`src/rtl/alu_status_unit.sv`:
```
// ALU status unit: captures ALU flags/result into an architectural status
// register, supports SR save/restore, and evaluates branch conditions with a
// one-cycle registered response that sees the flags being committed this cycle.

package alu_status_pkg;
    typedef enum logic [2:0] {
        ALU_ADD = 3'd0,
        ALU_SUB = 3'd1,
        ALU_AND = 3'd2,
        ALU_OR  = 3'd3,
        ALU_XOR = 3'd4,
        ALU_INV = 3'd5
    } alu_func_e;
endpackage

module alu_status_unit
    import alu_status_pkg::*;
#(
    parameter int DATA_W = 8
) (
    input  logic              clk,
    input  logic              rst,
    input  alu_func_e         alu_func,
    input  logic [DATA_W-1:0] alu_result,
    input  logic              zero_flag,
    input  logic              negative_flag,
    input  logic              carry_flag,
    input  logic              signed_overflow,
    input  logic              flags_update,
    input  logic              sr_write,
    input  logic [DATA_W-1:0] sr_wdata,
    input  logic              branch_req,
    input  logic [3:0]        branch_cond,
    output logic [DATA_W-1:0] sr_rdata,
    output logic [DATA_W-1:0] result_q,
    output logic              branch_valid,
    output logic              branch_taken,
    output logic              illegal_cond
);

    // Architectural state
    logic              r_z;
    logic              r_n;
    logic              r_c;
    logic              r_v;
    logic [DATA_W-1:0] r_result;
    logic              r_branch_valid;
    logic              r_branch_taken;
    logic              r_illegal_cond;

    // Next-state values (also used as the branch bypass)
    logic              w_z_next;
    logic              w_n_next;
    logic              w_c_next;
    logic              w_v_next;
    logic [DATA_W-1:0] w_result_next;

    logic              w_func_arith;
    logic              w_func_logic;
    logic              w_func_legal;
    logic              w_commit;
    logic              w_cond_true;
    logic              w_cond_illegal;
    logic [3:0]        w_sr_bits;

    // Decode the ALU function class; only ADD/SUB produce meaningful C and V
    always_comb begin
        w_func_arith = (alu_func == ALU_ADD) || (alu_func == ALU_SUB);
        w_func_logic = (alu_func == ALU_AND) || (alu_func == ALU_OR) ||
                       (alu_func == ALU_XOR) || (alu_func == ALU_INV);
        w_func_legal = w_func_arith || w_func_logic;
        w_commit     = flags_update && w_func_legal;
    end

    // Next-state flags and result: SR restore beats the ALU flag commit,
    // while the result latch still follows a valid commit
    always_comb begin
        w_z_next      = r_z;
        w_n_next      = r_n;
        w_c_next      = r_c;
        w_v_next      = r_v;
        w_result_next = r_result;
        if (sr_write) begin
            w_z_next = sr_wdata[0];
            w_n_next = sr_wdata[1];
            w_c_next = sr_wdata[2];
            w_v_next = sr_wdata[3];
        end else if (w_commit) begin
            w_z_next = zero_flag;
            w_n_next = negative_flag;
            if (w_func_arith) begin
                w_c_next = carry_flag;
                w_v_next = signed_overflow;
            end
        end
        if (w_commit) begin
            w_result_next = alu_result;
        end
    end

    // Condition evaluation against the bypassed (next-state) flags
    always_comb begin
        w_cond_true    = 1'b0;
        w_cond_illegal = 1'b0;
        case (branch_cond)
            4'd0:    w_cond_true = 1'b1;
            4'd1:    w_cond_true = w_z_next;
            4'd2:    w_cond_true = !w_z_next;
            4'd3:    w_cond_true = w_n_next;
            4'd4:    w_cond_true = !w_n_next;
            4'd5:    w_cond_true = w_c_next;
            4'd6:    w_cond_true = !w_c_next;
            4'd7:    w_cond_true = w_v_next;
            4'd8:    w_cond_true = !w_v_next;
            4'd9:    w_cond_true = w_n_next ^ w_v_next;
            4'd10:   w_cond_true = !(w_n_next ^ w_v_next);
            4'd11:   w_cond_true = w_c_next | w_z_next;
            4'd12:   w_cond_true = !w_c_next & !w_z_next;
            default: w_cond_illegal = 1'b1;
        endcase
    end

    // Status register, result latch and registered branch response
    always_ff @(posedge clk) begin
        if (rst) begin
            r_z            <= 1'b0;
            r_n            <= 1'b0;
            r_c            <= 1'b0;
            r_v            <= 1'b0;
            r_result       <= '0;
            r_branch_valid <= 1'b0;
            r_branch_taken <= 1'b0;
            r_illegal_cond <= 1'b0;
        end else begin
            r_z            <= w_z_next;
            r_n            <= w_n_next;
            r_c            <= w_c_next;
            r_v            <= w_v_next;
            r_result       <= w_result_next;
            r_branch_valid <= branch_req;
            r_branch_taken <= branch_req && w_cond_true;
            r_illegal_cond <= branch_req && w_cond_illegal;
        end
    end

    assign w_sr_bits = {r_v, r_c, r_n, r_z};

    // SR read data: flags in the low nibble, upper bits tied to zero
    for (genvar gi = 0; gi < DATA_W; gi++) begin : g_sr_rdata
        if (gi < 4) begin : g_flag
            assign sr_rdata[gi] = w_sr_bits[gi];
        end else begin : g_zero
            assign sr_rdata[gi] = 1'b0;
        end
    end

    // Upper restore bits carry no state
    if (DATA_W > 4) begin : g_wdata_upper
        logic w_unused_wdata;
        assign w_unused_wdata = ^sr_wdata[DATA_W-1:4];
    end

    assign result_q     = r_result;
    assign branch_valid = r_branch_valid;
    assign branch_taken = r_branch_taken;
    assign illegal_cond = r_illegal_cond;

    // A committed ALU function must be one of the defined operations
    a_legal_func: assert property (@(posedge clk) disable iff (rst)
        flags_update |-> w_func_legal);

endmodule

```
`config.mk`:
```
export PLATFORM = ihp-sg13g2
export DESIGN_NAME = alu_status_unit
export DESIGN_NICKNAME = d
export VERILOG_FILES = /design/src/rtl/alu_status_unit.sv
export SDC_FILE = /design/constraint.sdc
export NUM_CORES = 1
export LEC_CHECK = 0
export BUFFER_PORTS_ARGS = -buffer_cell sg13g2_buf_2
export CAP_MARGIN = 0
export CORE_AREA = 25 25 91 94
export CTS_BUF_LIST = sg13g2_buf_4 sg13g2_buf_8 sg13g2_buf_16
export CTS_CLUSTER_SIZE = 8
export DETAILED_ROUTE_END_ITERATION = 7
export DIE_AREA = 0 0 116 119
export GPL_ROUTABILITY_DRIVEN = 0
export PLACE_DENSITY = 0.79
export SLEW_MARGIN = 15
export SYNTH_ARGS = -nofsm -noshare
export SYNTH_HDL_FRONTEND = slang
export SYNTH_SLANG_ARGS = --single-unit
```
`constraint.sdc`:
```
create_clock -name clk -period 1.1 [get_ports clk]
set_clock_uncertainty 0.2 [all_clocks]
set_input_delay 0.055 -clock clk [delete_from_list [all_inputs] [get_ports clk]]
set_output_delay 0.055 -clock clk [all_outputs]
set_load 0.02 [all_outputs]
```
`ihp-sg13g2_excerpts/config.mk`:
```
# Excerpt of ihp-sg13g2/config.mk
# The design's config.mk overrides what is set with ?=.
export DONT_USE_CELLS += \
sg13g2_lgcp_1 \
sg13g2_sighold \
sg13g2_slgcp_1 \
sg13g2_dfrbp_2
export IO_PLACER_V ?= Metal2
export IO_PLACER_H ?= Metal3
export CORE_MARGIN ?= 17.5
export PLACE_DENSITY ?= 0.65
export MIN_ROUTING_LAYER    ?= Metal2
export MAX_ROUTING_LAYER    ?= Metal5
```
`ihp-sg13g2_excerpts/tech.lef`:
```
# Excerpt of ihp-sg13g2/lef/sg13g2_tech.lef
LAYER Metal1
  TYPE ROUTING ;
  DIRECTION HORIZONTAL ;
  PITCH 0.42 ;
  WIDTH 0.16 ;
END Metal1
LAYER Metal2
  TYPE ROUTING ;
  DIRECTION VERTICAL ;
  PITCH 0.48 ;
  WIDTH 0.20 ;
END Metal2
LAYER Metal3
  TYPE ROUTING ;
  DIRECTION HORIZONTAL ;
  PITCH 0.42 ;
  WIDTH 0.20 ;
END Metal3
LAYER Metal4
  TYPE ROUTING ;
  DIRECTION VERTICAL ;
  PITCH 0.48 ;
  WIDTH 0.20 ;
END Metal4
LAYER Metal5
  TYPE ROUTING ;
  DIRECTION HORIZONTAL ;
  PITCH 0.42 ;
  WIDTH 0.20 ;
END Metal5
# Excerpt of ihp-sg13g2/lef/sg13g2_stdcell.lef
SITE CoreSite
  CLASS CORE ;
  SIZE 0.48 BY 3.78 ;
END CoreSite
```
`ihp-sg13g2_excerpts/setRC.tcl`:
```
# Excerpt of ihp-sg13g2/setRC.tcl
# kohm/um and pF/um, for estimates until the routed wires are extracted.
set_layer_rc -layer Metal2 -resistance 2.53519E-03 -capacitance 1.69121E-04
set_layer_rc -layer Metal3 -resistance 1.54329E-03 -capacitance 1.82832E-04
set_layer_rc -layer Metal4 -resistance 6.31424E-04 -capacitance 1.66454E-04
set_layer_rc -layer Metal5 -resistance 6.84051E-04 -capacitance 8.57431E-05
set_wire_rc -signal -resistance 2.07259E-03 -capacitance 1.73072E-04
set_wire_rc -clock -resistance 2.48603E-03 -capacitance 1.44812E-04
```
`ihp-sg13g2_excerpts/cells.lib`:
```
/* Excerpt of the cell library that the flow read, with its values unchanged. It holds, for a
   selection of cell families, the type with the most instances after synthesis of the first run. It
   also covers part of the worst setup path after synthesis of the first run. Delay tables are given
   for some arcs of that path, cut to the rows and columns near its slews and loads. Of an arc's
   conditions, only those that set its delay on the path are kept. The other tables are samples, cut
   to their first index points. Everything else is left out. */
/* ihp-sg13g2/lib/sg13g2_stdcell_typ_1p20V_25C.lib */
library (sg13g2_stdcell_typ_1p20V_25C) {
  delay_model : table_lookup;
  capacitive_load_unit (1,pf);
  leakage_power_unit : "1pW";
  time_unit : "1ns";
  voltage_unit : "1V";
  nom_temperature : 25;
  nom_voltage : 1.2;
  operating_conditions (sg13g2_stdcell_typ_1p20V_25C) {
    process : 1;
    temperature : 25;
    voltage : 1.2;
  }
  power_lut_template (POWER_7x7ds1) {
    variable_1 : input_transition_time;
    variable_2 : total_output_net_capacitance;
  }
  lu_table_template (TIMING_DELAY_7x7ds1) {
    variable_1 : input_net_transition;
    variable_2 : total_output_net_capacitance;
  }
  power_lut_template (passive_POWER_7x1ds1) {
    variable_1 : input_transition_time;
  }
  cell (sg13g2_a21o_1) {
    area : 12.7008;
    pin (X) {
      direction : "output";
      function : "((A1*A2)+B1)";
      timing () {
        related_pin : "A1";
        timing_sense : positive_unate;
        timing_type : combinational;
        when : "!B1";
        cell_rise (TIMING_DELAY_7x7ds1) {
          index_1 ("0.0966, 0.174");
          index_2 ("0.001, 0.0234");
          values ( \
            "0.116643, 0.187459", \
            "0.142067, 0.214006" \
          );
        }
      }
    }
    pin (A1) {
      direction : "input";
      capacitance : 0.00271758;
    }
    pin (A2) {
      direction : "input";
      capacitance : 0.00280734;
    }
    pin (B1) {
      direction : "input";
      capacitance : 0.00263163;
    }
  }
  cell (sg13g2_a21oi_1) {
    area : 9.072;
    cell_leakage_power : 114.477;
    pin (Y) {
      direction : "output";
      function : "!((A1*A2)+B1)";
      timing () {
        related_pin : "A2";
        timing_sense : negative_unate;
        timing_type : combinational;
        cell_fall (TIMING_DELAY_7x7ds1) {
          index_1 ("0.0966, 0.174, 0.3294, 0.6408");
          index_2 ("0.001, 0.0234");
          values ( \
            "0.0725252, 0.175583", \
            "0.0914559, 0.207923", \
            "0.117786, 0.261257", \
            "0.153592, 0.344823" \
          );
        }
      }
    }
    pin (A1) {
      direction : "input";
      capacitance : 0.00301392;
    }
    pin (A2) {
      direction : "input";
      capacitance : 0.00304949;
    }
    pin (B1) {
      direction : "input";
      capacitance : 0.00287829;
    }
  }
  cell (sg13g2_a221oi_1) {
    area : 14.5152;
    pin (Y) {
      direction : "output";
      function : "!((A1*A2)+(B1*B2)+C1)";
      timing () {
        related_pin : "B1";
        timing_sense : negative_unate;
        timing_type : combinational;
        when : "(A1 * !A2 * B2 * !C1)";
        cell_rise (TIMING_DELAY_7x7ds1) {
          index_1 ("0.0186, 0.0966");
          index_2 ("0.001, 0.0234, 0.039");
          values ( \
            "0.0954356, 0.296232, 0.433787", \
            "0.122105, 0.32595, 0.464102" \
          );
        }
      }
      timing () {
        related_pin : "B2";
        timing_sense : negative_unate;
        timing_type : combinational;
        when : "(A1 * !A2 * B1 * !C1)";
        cell_rise (TIMING_DELAY_7x7ds1) {
          index_1 ("0.0186, 0.0966");
          index_2 ("0.001, 0.0234");
          values ( \
            "0.107336, 0.3069", \
            "0.136267, 0.33759" \
          );
        }
      }
    }
    pin (A1) {
      direction : "input";
      capacitance : 0.00296655;
    }
    pin (A2) {
      direction : "input";
      capacitance : 0.00300247;
    }
    pin (B1) {
      direction : "input";
      capacitance : 0.00292453;
    }
    pin (B2) {
      direction : "input";
      capacitance : 0.00302059;
    }
    pin (C1) {
      direction : "input";
      capacitance : 0.0028559;
    }
  }
  cell (sg13g2_dfrbpq_1) {
    area : 48.9888;
    cell_leakage_power : 510.516;
    pin (Q) {
      direction : "output";
      function : "IQ";
      timing () {
        related_pin : "CLK";
        timing_sense : non_unate;
        timing_type : rising_edge;
        cell_fall (TIMING_DELAY_7x7ds1) {
          index_1 ("0.0186, 0.0966, 0.174");
          index_2 ("0.001, 0.0234, 0.039");
          values ( \
            "0.154285, 0.209118, 0.243731", \
            "0.191894, 0.246853, 0.281603", \
            "0.217177, 0.272107, 0.306819" \
          );
        }
      }
    }
    pin (CLK) {
      direction : "input";
      capacitance : 0.00276968;
      internal_power () {
        rise_power (passive_POWER_7x1ds1) {
          index_1 ("0.0186, 0.0966");
          values ( \
            "0.0110468, 0.0106605" \
          );
        }
      }
    }
    pin (D) {
      direction : "input";
      capacitance : 0.00141962;
    }
    pin (RESET_B) {
      direction : "input";
      capacitance : 0.00508666;
    }
    ff (IQ,IQN) {
      clear : "RESET_B'";
      clocked_on : "CLK";
      next_state : "D";
    }
  }
  cell (sg13g2_nand2_1) {
    area : 7.2576;
    cell_leakage_power : 81.2456;
    pin (Y) {
      direction : "output";
      function : "!(A*B)";
      internal_power () {
        related_pin : "B";
        rise_power (POWER_7x7ds1) {
          index_1 ("0.0186, 0.0966, 0.174");
          index_2 ("0.001, 0.0234");
          values ( \
            "0.00191815, 0.00206323", \
            "0.00176814, 0.00192937", \
            "0.00188254, 0.00186873" \
          );
        }
      }
    }
    pin (A) {
      direction : "input";
      capacitance : 0.00288593;
    }
    pin (B) {
      direction : "input";
      capacitance : 0.00297812;
    }
  }
  cell (sg13g2_nor2b_1) {
    area : 9.072;
    pin (Y) {
      direction : "output";
      function : "!(A+!B_N)";
      timing () {
        related_pin : "B_N";
        timing_sense : positive_unate;
        timing_type : combinational;
        cell_fall (TIMING_DELAY_7x7ds1) {
          index_1 ("0.0186, 0.0966");
          index_2 ("0.001, 0.0234, 0.039");
          values ( \
            "0.0589287, 0.112919, 0.147915", \
            "0.0923238, 0.147495, 0.182569" \
          );
        }
      }
    }
    pin (A) {
      direction : "input";
      capacitance : 0.00292348;
    }
    pin (B_N) {
      direction : "input";
      capacitance : 0.00226593;
    }
  }
  cell (sg13g2_o21ai_1) {
    area : 9.072;
    pin (Y) {
      direction : "output";
      function : "!((A1+A2)*B1)";
      timing () {
        related_pin : "B1";
        timing_sense : negative_unate;
        timing_type : combinational;
        when : "(!A1 * A2)";
        cell_fall (TIMING_DELAY_7x7ds1) {
          index_1 ("0.0186, 0.0966");
          index_2 ("0.001, 0.0234, 0.039");
          values ( \
            "0.0305325, 0.125421, 0.189685", \
            "0.0513187, 0.164905, 0.230136" \
          );
        }
      }
    }
    pin (A1) {
      direction : "input";
      capacitance : 0.00337155;
    }
    pin (A2) {
      direction : "input";
      capacitance : 0.0033406;
    }
    pin (B1) {
      direction : "input";
      capacitance : 0.00320963;
    }
  }
}
```
Cells and area after synthesis of the first run, for the excerpt's cell types
instances and area
  cell type         count  area of all instances (um^2)
  nand2_1           23     166.9
  dfrbpq_1          15     734.8
  a21oi_1           15     136.1
  nor2b_1           6      54.4
  o21ai_1           6      54.4
  a221oi_1          3      43.5
  a21o_1            1      12.7
  other types (19)  48     437.2
  total             117    1640.1

Cell delays on the worst setup path before layout of the first run
OpenSTA, ideal clock, no wires.

start of the path
  path kind = reg2reg
  launch clock arrival = 0.0000 ns

arc by arc
  cell type  arc       transitions   input transition (ns)  load capacitance (pF)  arc delay (ns)  output arrival (ns)
  dfrbpq_1   CLK -> Q  rise -> fall  0.0000                 0.0045                 0.1538          0.1538
  nor2b_1    B_N -> Y  fall -> fall  0.0244                 0.0030                 0.0662          0.2200
  a221oi_1   B2 -> Y   fall -> rise  0.0238                 0.0153                 0.2367          0.4566
  a21oi_1    A2 -> Y   rise -> fall  0.2571                 0.0029                 0.1168          0.5735
  a221oi_1   B1 -> Y   fall -> rise  0.0671                 0.0027                 0.1275          0.7010
  a21o_1     A1 -> X   rise -> rise  0.1044                 0.0033                 0.1265          0.8274
  o21ai_1    B1 -> Y   rise -> fall  0.0314                 0.0014                 0.0358          0.8632

at the end point
  arrival time = 0.8632 ns
  required time = 0.7762 ns
  path slack = -0.0870 ns

==> impl_metrics.yaml, run 1 <==
place:
  placed_area_mm2: 0.002186
  dpl.hpwl_um: 3474
  port_buffers: 41
  placedCellCount: 184
  dp_slack_ps: -251.1
routing:
  detail_route.vias_per_cell: 5.097
  wl_metal4_um: 136
  metal3RoutedLength_um: 1820
  dr.first_iter.drc_count: 101
  vias: 1055
  remaining_drc_errors: 0
  antenna_left: 0
  wl_um: 4366
  wl_per_cell_um: 21.09
  detailed_routing_iteration_count_for_the_pre_antenna_repair_pass: 4
  detail_route.wirelength.metal2_um: 2410
sta:
  final_min_period_over_clock_period_pct: 117.1
  slew_headroom_pct: 88.22
  period_needed_ps: 1288
  max_fanout_violation_count: 0
  worst-slew-pin-transition_ps: 295.4
  report.final.hold_viol_count: 1
  clock.fmax_mhz: 776.6
  unrepaired_setup_endpoints_after_global_routing: "true"
  final_setup_violations: 1
  whs_ps: -21.88
  post-route-worst-setup-slack_ps: -187.7
  maxSlewViolCount: 0
global_route:
  grt_start_max_net_pins: 9
  grt_overflow_total: 0
  antenna_violations_before_repair: 0
  gr-usage-metal2_pct: 11.31
  globalRouteTotalUtil_pct: 4.321
  global_route_wire_length_before_repair_um: 6501
  globalRoutemetal4Util_pct: 0
  vias_in_the_first_global_route: 991
  grt_use_metal3_pct: 6.580
  global_route.peak_usage_layer: "Metal2"
finish:
  number_of_nets_at_the_end_of_the_flow: 240
  area_growth_pct: 52.88
  final_util_pct: 59.78
  layout.area.seq_um2: 736.6
  post_route_cells_drive_above_1_share_pct: 24.15
  antennaDiodeCount: 0
  postLayoutCellArea_mm2: 0.002508
  fillerInstances: 229
  instances_no_fill: 207
  multiInputGateArea_um2: 756.6
synthesis:
  synthMuxAreaShare_pct: 2.213
  synth_comb_area_leader: "simple AND/OR/NAND/NOR gates"
  synth_warnings: 1
  synth-main-ff-cell: "dfrbpq_1"
  yosysSeqAreaShare_pct: 44.80
  synth_commonest_cells: "nand2_1, a21oi_1, dfrbpq_1"
  netlist_area_before_placement_mm2: 0.001640
  postSynthRegisterBits: 15
  netlist_top_cells_area: "dfrbpq_1, nand2_1, a21oi_1, buf_1, nor2b_1"
  yosys.area_share.simple_pct: 26.88
  postSynthAreaPerCell_um2: 14.02
  yosysUniqueCellTypes: 26
  yosys.area_share.xor_xnor_pct: 0
  synth_top_area_cell: "dfrbpq_1"
  post_synth_top_area_share_pct: 44.80
  netlist_instances: 117
  synthMostInstantiatedCell: "nand2_1"
  synth_compound_gate_area_share_pct: 17.03
floorplan:
  std_cell_rows: 17
  die_y_um: 119
  fp.dieW_um: 116
  initial_core_util_pct: 39.10
  core_region_area_mm2: 0.004195
  floorplan.tapcells: 0
  ios: 51
  fp.dieArea_mm2: 0.01380
pwr:
  cellInternalPower_mw: 1.059
  irDropWorstVdd_uv: 4688
  powerDensity_mw_per_mm2: 524.9
  power.clock.fraction_pct: 22.7
  leakage_nw: 121.1
  power_frac_seq_pct: 59.3
  netSwitchingFraction_pct: 19.55
  switching_power_total_uw: 257.3
  power_frac_comb_pct: 18.0
critical_path:
  worst_path_slowest_cell: "dfrbpq_2"
  timing.critical_path.from_type: "register"
  critical_path_depth: 6
  crit_arrival_ps: 1150
  critPathTopFamily: "compound AO/OA/AOI/OAI gates"
  cp_data_required_time_ps: 960
  worst_path_largest_cell_delay_ps: 190
  worstSetupPathType: "reg -> reg"
  critical-path-top-cell-by-count: "o21ai_1"
  path_cells: "o21ai_1, a22oi_1, mux2_1, a221oi_1, a21o_1, o21ai_1"
  worst-path-buf-inv: 0
  ff2ff_path_depth: 6
  worst_setup_path_end_kind: "register"
  timing.critical_path.fanout_max: 3
clocking:
  bufs_on_longest_clock_path: 2
  clk_latency_worst_skew_pair_ps: 180
  clock_tree.root_cell: "buf_4"
  clk_pin_slew_worst_paths_ps: 40
  cts_hold_repair.buffers: 13
  total_clock_buffers_created_by_cts: 5
  h-tree-depth: 2
  cts_sinks: 15
  clock_tree_from_tritoncts: "done"
min_path:
  holdPathStages: 4
  min_path_type: "in -> reg"
flow_run:
  timing.max_cap.violations: 0
run_status:
  outcome: "finished with violations"
  violations: "hold timing, setup timing"
-- per-layer routing --
layer	up-vias	share of wire (%)
Metal5	-	0
Metal4	0	3.1
Metal3	33	42
Metal2	457	55
Metal1	565	-
-- state kept, by name, summed over array words and instances, names as in the netlist --
register and cells:
r_v 1, r_c 1, result_q 8, branch_taken 1, illegal_cond 1, r_n 1, branch_valid 1, r_z 1
-- worst paths after layout --
| path | start | endpoint | slack, ps |
|---|---|---|---|
| worst max register to register | r_c | branch_taken | -190 |
| worst max-delay path | r_c | branch_taken | -190 |
| worst min register to register | result_q[2] | result_q[2] | 100 |
| worst min-delay path | sr_wdata[0] | r_z | -20 |
-- cell usage in the layout (no fill, tap or decap), drive strengths merged, types with 6 or more instances in the layout --
cell type    count
a21oi           15
nand2           23
o21ai            6
dlygate4sd3     13
inv              9
buf             69
tiehi           15
dfrbpq          15
nor2b            6
-- layout make-up --
type | count | share of cell area, %
clock buffers | 5 | 2.894
inverters | 8 | 1.809
multi-input cells | 82 | 30.17
tie cells | 19 | 5.499
clock inverters | 1 | 0.2171
repair buffers | 77 | 30.03
flip-flops and latches | 15 | 29.38
-- worst min-delay path, stage by stage --
cell and delay, ps:
buf_2 60, inv_1 30, a22oi_1 90, nor2b_1 90
-- through the flow --
step	setup TNS (ps)	total power, mW	hold slack (ps)
6_report	-187.7	1.316	-21.88
2_1_floorplan	-74.05	0.9009	-92.28
5_1_grt	-309.0	1.379	-19.86
3_5_place_dp	-251.1	0.9900	31.30
3_3_place_gp	-185.1	0.9827	28.87
4_1_cts	-150.1	1.324	-31.52
-- power by group through the flow --
stage	combinational [mW]	clock [mW]	sequential, mW
after global placement	0.196	0	0.787
after global routing	0.261	0.337	0.782
after CTS	0.232	0.311	0.780
after floorplan	0.103	0	0.798
after detailed placement	0.202	0	0.788
final	0.236	0.299	0.781
-- what timing repair did --
| action | 4_1_cts | 5_1_grt |
|---|---|---|
| setup buffers | 2 | 2 |
| pin swaps | 3 | 3 |
| cloned | 0 | 0 |
| hold endpoints to repair | 15 | 1 |
| gates resized for setup | 0 | 1 |
| endpoints found under the setup margin | 1 | 1 |
-- cells by family after synthesis --
group                  count (synthesis)
AOI/OAI and AO/OA                     28
buffers and inverters                 18
and+or+nand+nor                       52
muxes                                  2
DFF                                   15
other                                  2
(Power assumes the default switching activity.)
==> run 2: changes to the inputs <==
Settings changed: CORE_AREA 25 25 91 94 to 25 25 89 92, DIE_AREA 0 0 116 119 to 0 0 114 117, GPL_TIMING_DRIVEN set to 1, PLACE_DENSITY 0.79 to 0.83.
==> run 2 against run 1 <==
Compared with the run above:
- die area shrank 3.4%
- clock power about the same
- combinational power grew 3%
- highest routed layer unchanged
- via count is 0.47% higher
- the flow still finishes with violations (hold timing, setup timing)
- total power up 0.51%
- critical endpoint unchanged
- count of clock-buffer cells in the layout unchanged
==> impl_metrics.yaml, run 2 (synthesis gave the netlist of run 1 again) <==
pwr:
  power.total_mw: 1.323
  irDropWorstVdd_uv: 4521
  leakage_nw: 111.3
  powerDensity_mw_per_mm2: 527.2
sta:
  max_fanout_violation_count: 0
  whs_ps: -15.11
  setup_tns_ps: -193.8
  worst-slew-pin-transition_ps: 193.8
  post-route-worst-setup-slack_ps: -193.8
  slew_headroom_pct: 92.27
  final_setup_violations: 1
  unrepaired_setup_endpoints_after_global_routing: "true"
  period_needed_ps: 1294
  report.final.hold_viol_count: 1
  maxSlewViolCount: 0
  clock.fmax_mhz: 772.9
  final_min_period_over_clock_period_pct: 117.6
critical_path:
  worst_r2r_startpoint: "r_c"
  worstSetupPathType: "reg -> reg"
  r2r_slack_ps: -190
  worst_setup_path_end_kind: "register"
  cp_data_required_time_ps: 950
  crit-reg2reg-capture: "branch_taken"
  timing.critical_path.from_type: "register"
  ff2ff_path_depth: 7
  critPathCapture: "branch_taken"
  crit_arrival_ps: 1150
  critical_path.startpoint: "r_c"
  timing.critical_path.fanout_max: 2
global_route:
  grt_start_max_net_pins: 9
  global_route_wire_length_before_repair_um: 7178
  antenna_violations_before_repair: 0
  globalRouteTotalUtil_pct: 5.062
  grt_overflow_total: 0
  vias_in_the_first_global_route: 1043
floorplan:
  die_y_um: 117
  initial_core_util_pct: 40.29
  floorplan.tapcells: 0
  fp.dieArea_mm2: 0.01334
  ios: 51
  core_region_area_mm2: 0.004072
  std_cell_rows: 17
  fp.dieW_um: 114
finish:
  number_of_nets_at_the_end_of_the_flow: 239
  largest_reg_flops: 8
  most-common-layout-cells: "buf_2, nand2_1, buf_1"
  layout.cells.most_common: "buf_2"
  area_growth_pct: 52.99
  antennaDiodeCount: 0
  post_route_cells_drive_above_1_share_pct: 25.24
routing:
  wl_metal4_um: 231
  wl_per_cell_um: 22.66
  metal3RoutedLength_um: 1729
  antenna_left: 0
  detail_route.wirelength.metal2_um: 2707
  detail_route.vias_per_cell: 5.146
  dr.first_iter.drc_count: 96
  vias: 1060
  wl_um: 4668
  detailed_routing_iteration_count_for_the_pre_antenna_repair_pass: 4
  remaining_drc_errors: 0
clocking:
  clock_tree_from_tritoncts: "done"
  cts_sinks: 15
  clk_latency_worst_skew_pair_ps: 180
  h-tree-depth: 2
  clock_tree.root_cell: "buf_4"
  clk_pin_slew_worst_paths_ps: 40
  total_clock_buffers_created_by_cts: 5
  bufs_on_longest_clock_path: 2
run_status:
  violations: "hold timing, setup timing"
  outcome: "finished with violations"
min_path:
  min_path_type: "in -> reg"
place:
  port_buffers: 41
  dpl.hpwl_um: 3744
flow_run:
  timing.max_cap.violations: 0
## run 2: critical path, stage by stage (launching register included)
cell	delay [ps]
dfrbpq_2	190
o21ai_1	60
buf_1	120
nand4_1	120
a221oi_1	210
o21ai_1	100
a21o_1	120
o21ai_1	40
## run 2: per-layer routing
metal	vias to the layer above	share of wire, %	global-route usage [%]
Metal3	41	37	6.917
Metal5	-	0	0
Metal4	0	4.9	0
Metal2	456	58	14.02
Metal1	563	-	-
## run 2: worst min path at each step
| stage | slack, ps | depth (start not counted) | end | startpoint |
|---|---|---|---|---|
| after floorplan | -90 | 1 | result_q[0] | rst |
| after global routing | 6 | 4 | r_z | sr_wdata[0] |
| after global placement | 30 | 2 | r_n | rst |
| after CTS | -20 | 4 | r_z | sr_wdata[0] |
| final | -20 | 4 | r_z | sr_wdata[0] |
| after detailed placement | 30 | 2 | r_c | rst |
## run 2: cell type report
class / instances / area, µm²
multi-input cells: 82 / 763.9
flip-flops and latches: 15 / 736.6
repair buffers: 76 / 747.5
inverters: 8 / 45.36
clock inverters: 1 / 5.443
fillers: 229 / 1562
tie cells: 19 / 137.9
clock buffers: 5 / 72.58
## run 2: what timing repair did
| item | CTS | global route |
|---|---|---|
| endpoints found under the hold margin | 15 | 0 |
| resized for setup | 1 | 1 |
| endpoints found under the setup margin | 1 | 1 |
| pin swaps | 4 | 0 |
| hold buffers | 13 | 0 |
| setup buffers | 4 | 0 |
## run 2: metrics by stage
step                      std cells  instance area (µm²)  util, %  hold slack [ps]  setup WS [ps]
after global placement          183                 2181    53.57            26.11         -177.2
after detailed placement        183                 2181    53.57            29.22         -279.3
final                           206                 2509    61.63           -15.11         -193.8
after global routing            206                 2509    61.63            5.616         -314.9
after CTS                       206                 2508    61.59           -16.21         -175.0
after floorplan                 134                 1764        -           -92.28         -74.05
## run 2: where the power goes
group	internal [mW]	switching, mW
registers	0.773	0.00844
logic	0.118	0.124
clock network	0.169	0.130
total	1.06	0.262
==> run 3: changes to the inputs <==
--- a/config.mk
+++ b/config.mk
@@ -10,4 +10,5 @@
 export CORE_AREA = 25 25 89 92
 export CTS_BUF_LIST = sg13g2_buf_4 sg13g2_buf_8 sg13g2_buf_16
+export CTS_CLUSTER_DIAMETER = 60
 export CTS_CLUSTER_SIZE = 8
 export DETAILED_ROUTE_END_ITERATION = 7
==> constraint.sdc (replaced) <==
create_clock -name clk -period 1.1 [get_ports clk]
set_clock_uncertainty 0.2 [all_clocks]
set_input_delay 0.22 -clock clk [delete_from_list [all_inputs] [get_ports clk]]
set_output_delay 0.22 -clock clk [all_outputs]
set_load 0.02 [all_outputs]
==> run 3 against run 2 <==
Compared with the run above:
- the flow finishes with violations (setup timing)
- worst hold slack better by 16 ps
- fmax up 0.57%
- non-clock buffer count is 12 lower
- clock power down 2%
- routed wire length down 6.7%
- first-iteration DRC count grew 3.1%
- critical endpoint unchanged
- largest cell class unchanged
==> impl_metrics.yaml, run 3 (synthesis gave the netlist of run 1 again) <==
global_route:
  vias_in_the_first_global_route: 1041
  globalRouteTotalUtil_pct: 4.682
  grt_start_max_net_pins: 9
  grt_overflow_total: 0
  antenna_violations_before_repair: 0
  global_route_wire_length_before_repair_um: 6739
routing:
  metal3RoutedLength_um: 1631
  wl_metal4_um: 92
  detail_route.vias_per_cell: 5.103
  wl_per_cell_um: 22.44
  detail_route.wirelength.metal2_um: 2630
  remaining_drc_errors: 0
  wl_um: 4354
  vias: 990
  dr.first_iter.drc_count: 99
  antenna_left: 0
  detailed_routing_iteration_count_for_the_pre_antenna_repair_pass: 4
critical_path:
  timing.critical_path.from_type: "primary input"
  worst_path_largest_cell_delay_ps: 210
  critPathTopFamily: "compound AO/OA/AOI/OAI gates"
  timing.critical_path.fanout_max: 5
  worst_setup_path_end_kind: "register"
  worstSetupPathType: "in -> reg"
  worst_r2r_startpoint: "r_v"
  worst_path_slowest_cell: "a221oi_1"
  cp_data_required_time_ps: 950
  worst-path-buf-inv: 3
  crit_arrival_ps: 1140
  critical_path.startpoint: "flags_update"
  path_cells: "buf_2, buf_1, nand2_1, a221oi_1, buf_1, nand2b_1, o21ai_1, nor3_2, o21ai_1"
clocking:
  clock_tree_from_tritoncts: "done"
  clk_pin_slew_worst_paths_ps: 40
  total_clock_buffers_created_by_cts: 5
  clock_tree.root_cell: "buf_4"
  clk_latency_worst_skew_pair_ps: 180
  cts_hold_repair.buffers: 0
  bufs_on_longest_clock_path: 2
  cts_sinks: 15
  h-tree-depth: 2
finish:
  fillerInstances: 222
  largest_reg_flops: 8
  post_route_cells_drive_above_1_share_pct: 27.32
  instances_no_fill: 194
  most-common-layout-cells: "buf_2, nand2_1, buf_1"
  number_of_nets_at_the_end_of_the_flow: 227
  postLayoutCellArea_mm2: 0.002380
  antennaDiodeCount: 0
  layout.cells.most_common: "buf_2"
  area_growth_pct: 45.13
sta:
  final_min_period_over_clock_period_pct: 116.9
  maxSlewViolCount: 0
  unrepaired_setup_endpoints_after_global_routing: "true"
  slew_headroom_pct: 91.45
  whs_ps: 0.9102
  max_fanout_violation_count: 0
  post-route-worst-setup-slack_ps: -186.4
  clock.fmax_mhz: 777.4
  final_setup_violations: 1
  worst-slew-pin-transition_ps: 214.5
  period_needed_ps: 1286
  setup_tns_ps: -186.4
  report.final.hold_viol_count: 0
place:
  dpl.hpwl_um: 3684
  placed_area_mm2: 0.002232
  port_buffers: 41
  placedCellCount: 187
run_status:
  violations: "setup timing"
  outcome: "finished with violations"
floorplan:
  std_cell_rows: 17
  core_region_area_mm2: 0.004072
  die_y_um: 117
  initial_core_util_pct: 40.29
  floorplan.tapcells: 0
  fp.dieArea_mm2: 0.01334
  fp.dieW_um: 114
  ios: 51
min_path:
  timing.hold.worst.start: "rst"
  min_path_type: "in -> reg"
pwr:
  power.total_mw: 1.302
  irDropWorstVdd_uv: 2149
  powerDensity_mw_per_mm2: 546.9
  leakage_nw: 120.5
flow_run:
  timing.max_cap.violations: 0
run 3: changes by cell type in the layout (fill, tap and decap cells not counted):
cell,before,now
dlygate4sd3_1,13,0
buf_2,43,40
buf_8,0,2
a21oi_1,15,14
a21oi_2,0,1
buf_16,0,1
buf_4,5,6
dfrbpq_1,14,15
dfrbpq_2,1,0
run 3: cell type report:
cell class	count	area (µm²)	share of cell area, %
timing repair buffer	64	615.1	25.84
tie	19	137.9	5.793
clock buffer	5	72.58	3.049
inverter	8	45.36	1.905
clock inverter	1	5.443	0.2287
sequential	15	734.8	30.87
multi-input combinational	82	769.3	32.32
run 3: final timing paths:
check	end	slack, ps	depth (start not counted)
setup / recovery	branch_taken	-190	9
hold / removal	r_z	0.9	2
setup reg to reg	branch_taken	-180	7
hold reg to reg	result_q[7]	110	2
run 3: what timing repair did:
action / CTS / global route
endpoints found under the setup margin: 1 / 2
setup buffers: 6 / 0
pin swaps: 6 / 0
gates resized for setup: 5 / 0
hold endpoints to repair: 0 / 0
run 3: worst reg2reg max path, stage by stage, from the launching register on:
cell and delay, ps:
dfrbpq_1 180, nor2b_1 70, a221oi_1 210, buf_1 160, nand2b_1 70, o21ai_1 120, nor3_2 70, o21ai_1 80
run 3: per-layer routing:
layer	global-route usage, %	part of all wire [%]	vias to the layer above
Metal3	6.306	37	24
Metal2	13.08	60	426
Metal5	0	0	-
Metal1	-	-	540
Metal4	0	2.1	0
run 3: metrics by stage:
stage	utilization [%]	setup WS (ps)
2_1_floorplan	-	-191.5
4_1_cts	59.36	-158.5
5_1_grt	58.47	-276.5
3_5_place_dp	54.81	-404.7
3_3_place_gp	54.81	-336.7
6_report	58.47	-186.4
run 3: where the power goes:
part	switching [mW]	internal, mW
logic	0.121	0.107
clock network	0.125	0.169
registers	0.00815	0.773
total	0.254	1.05
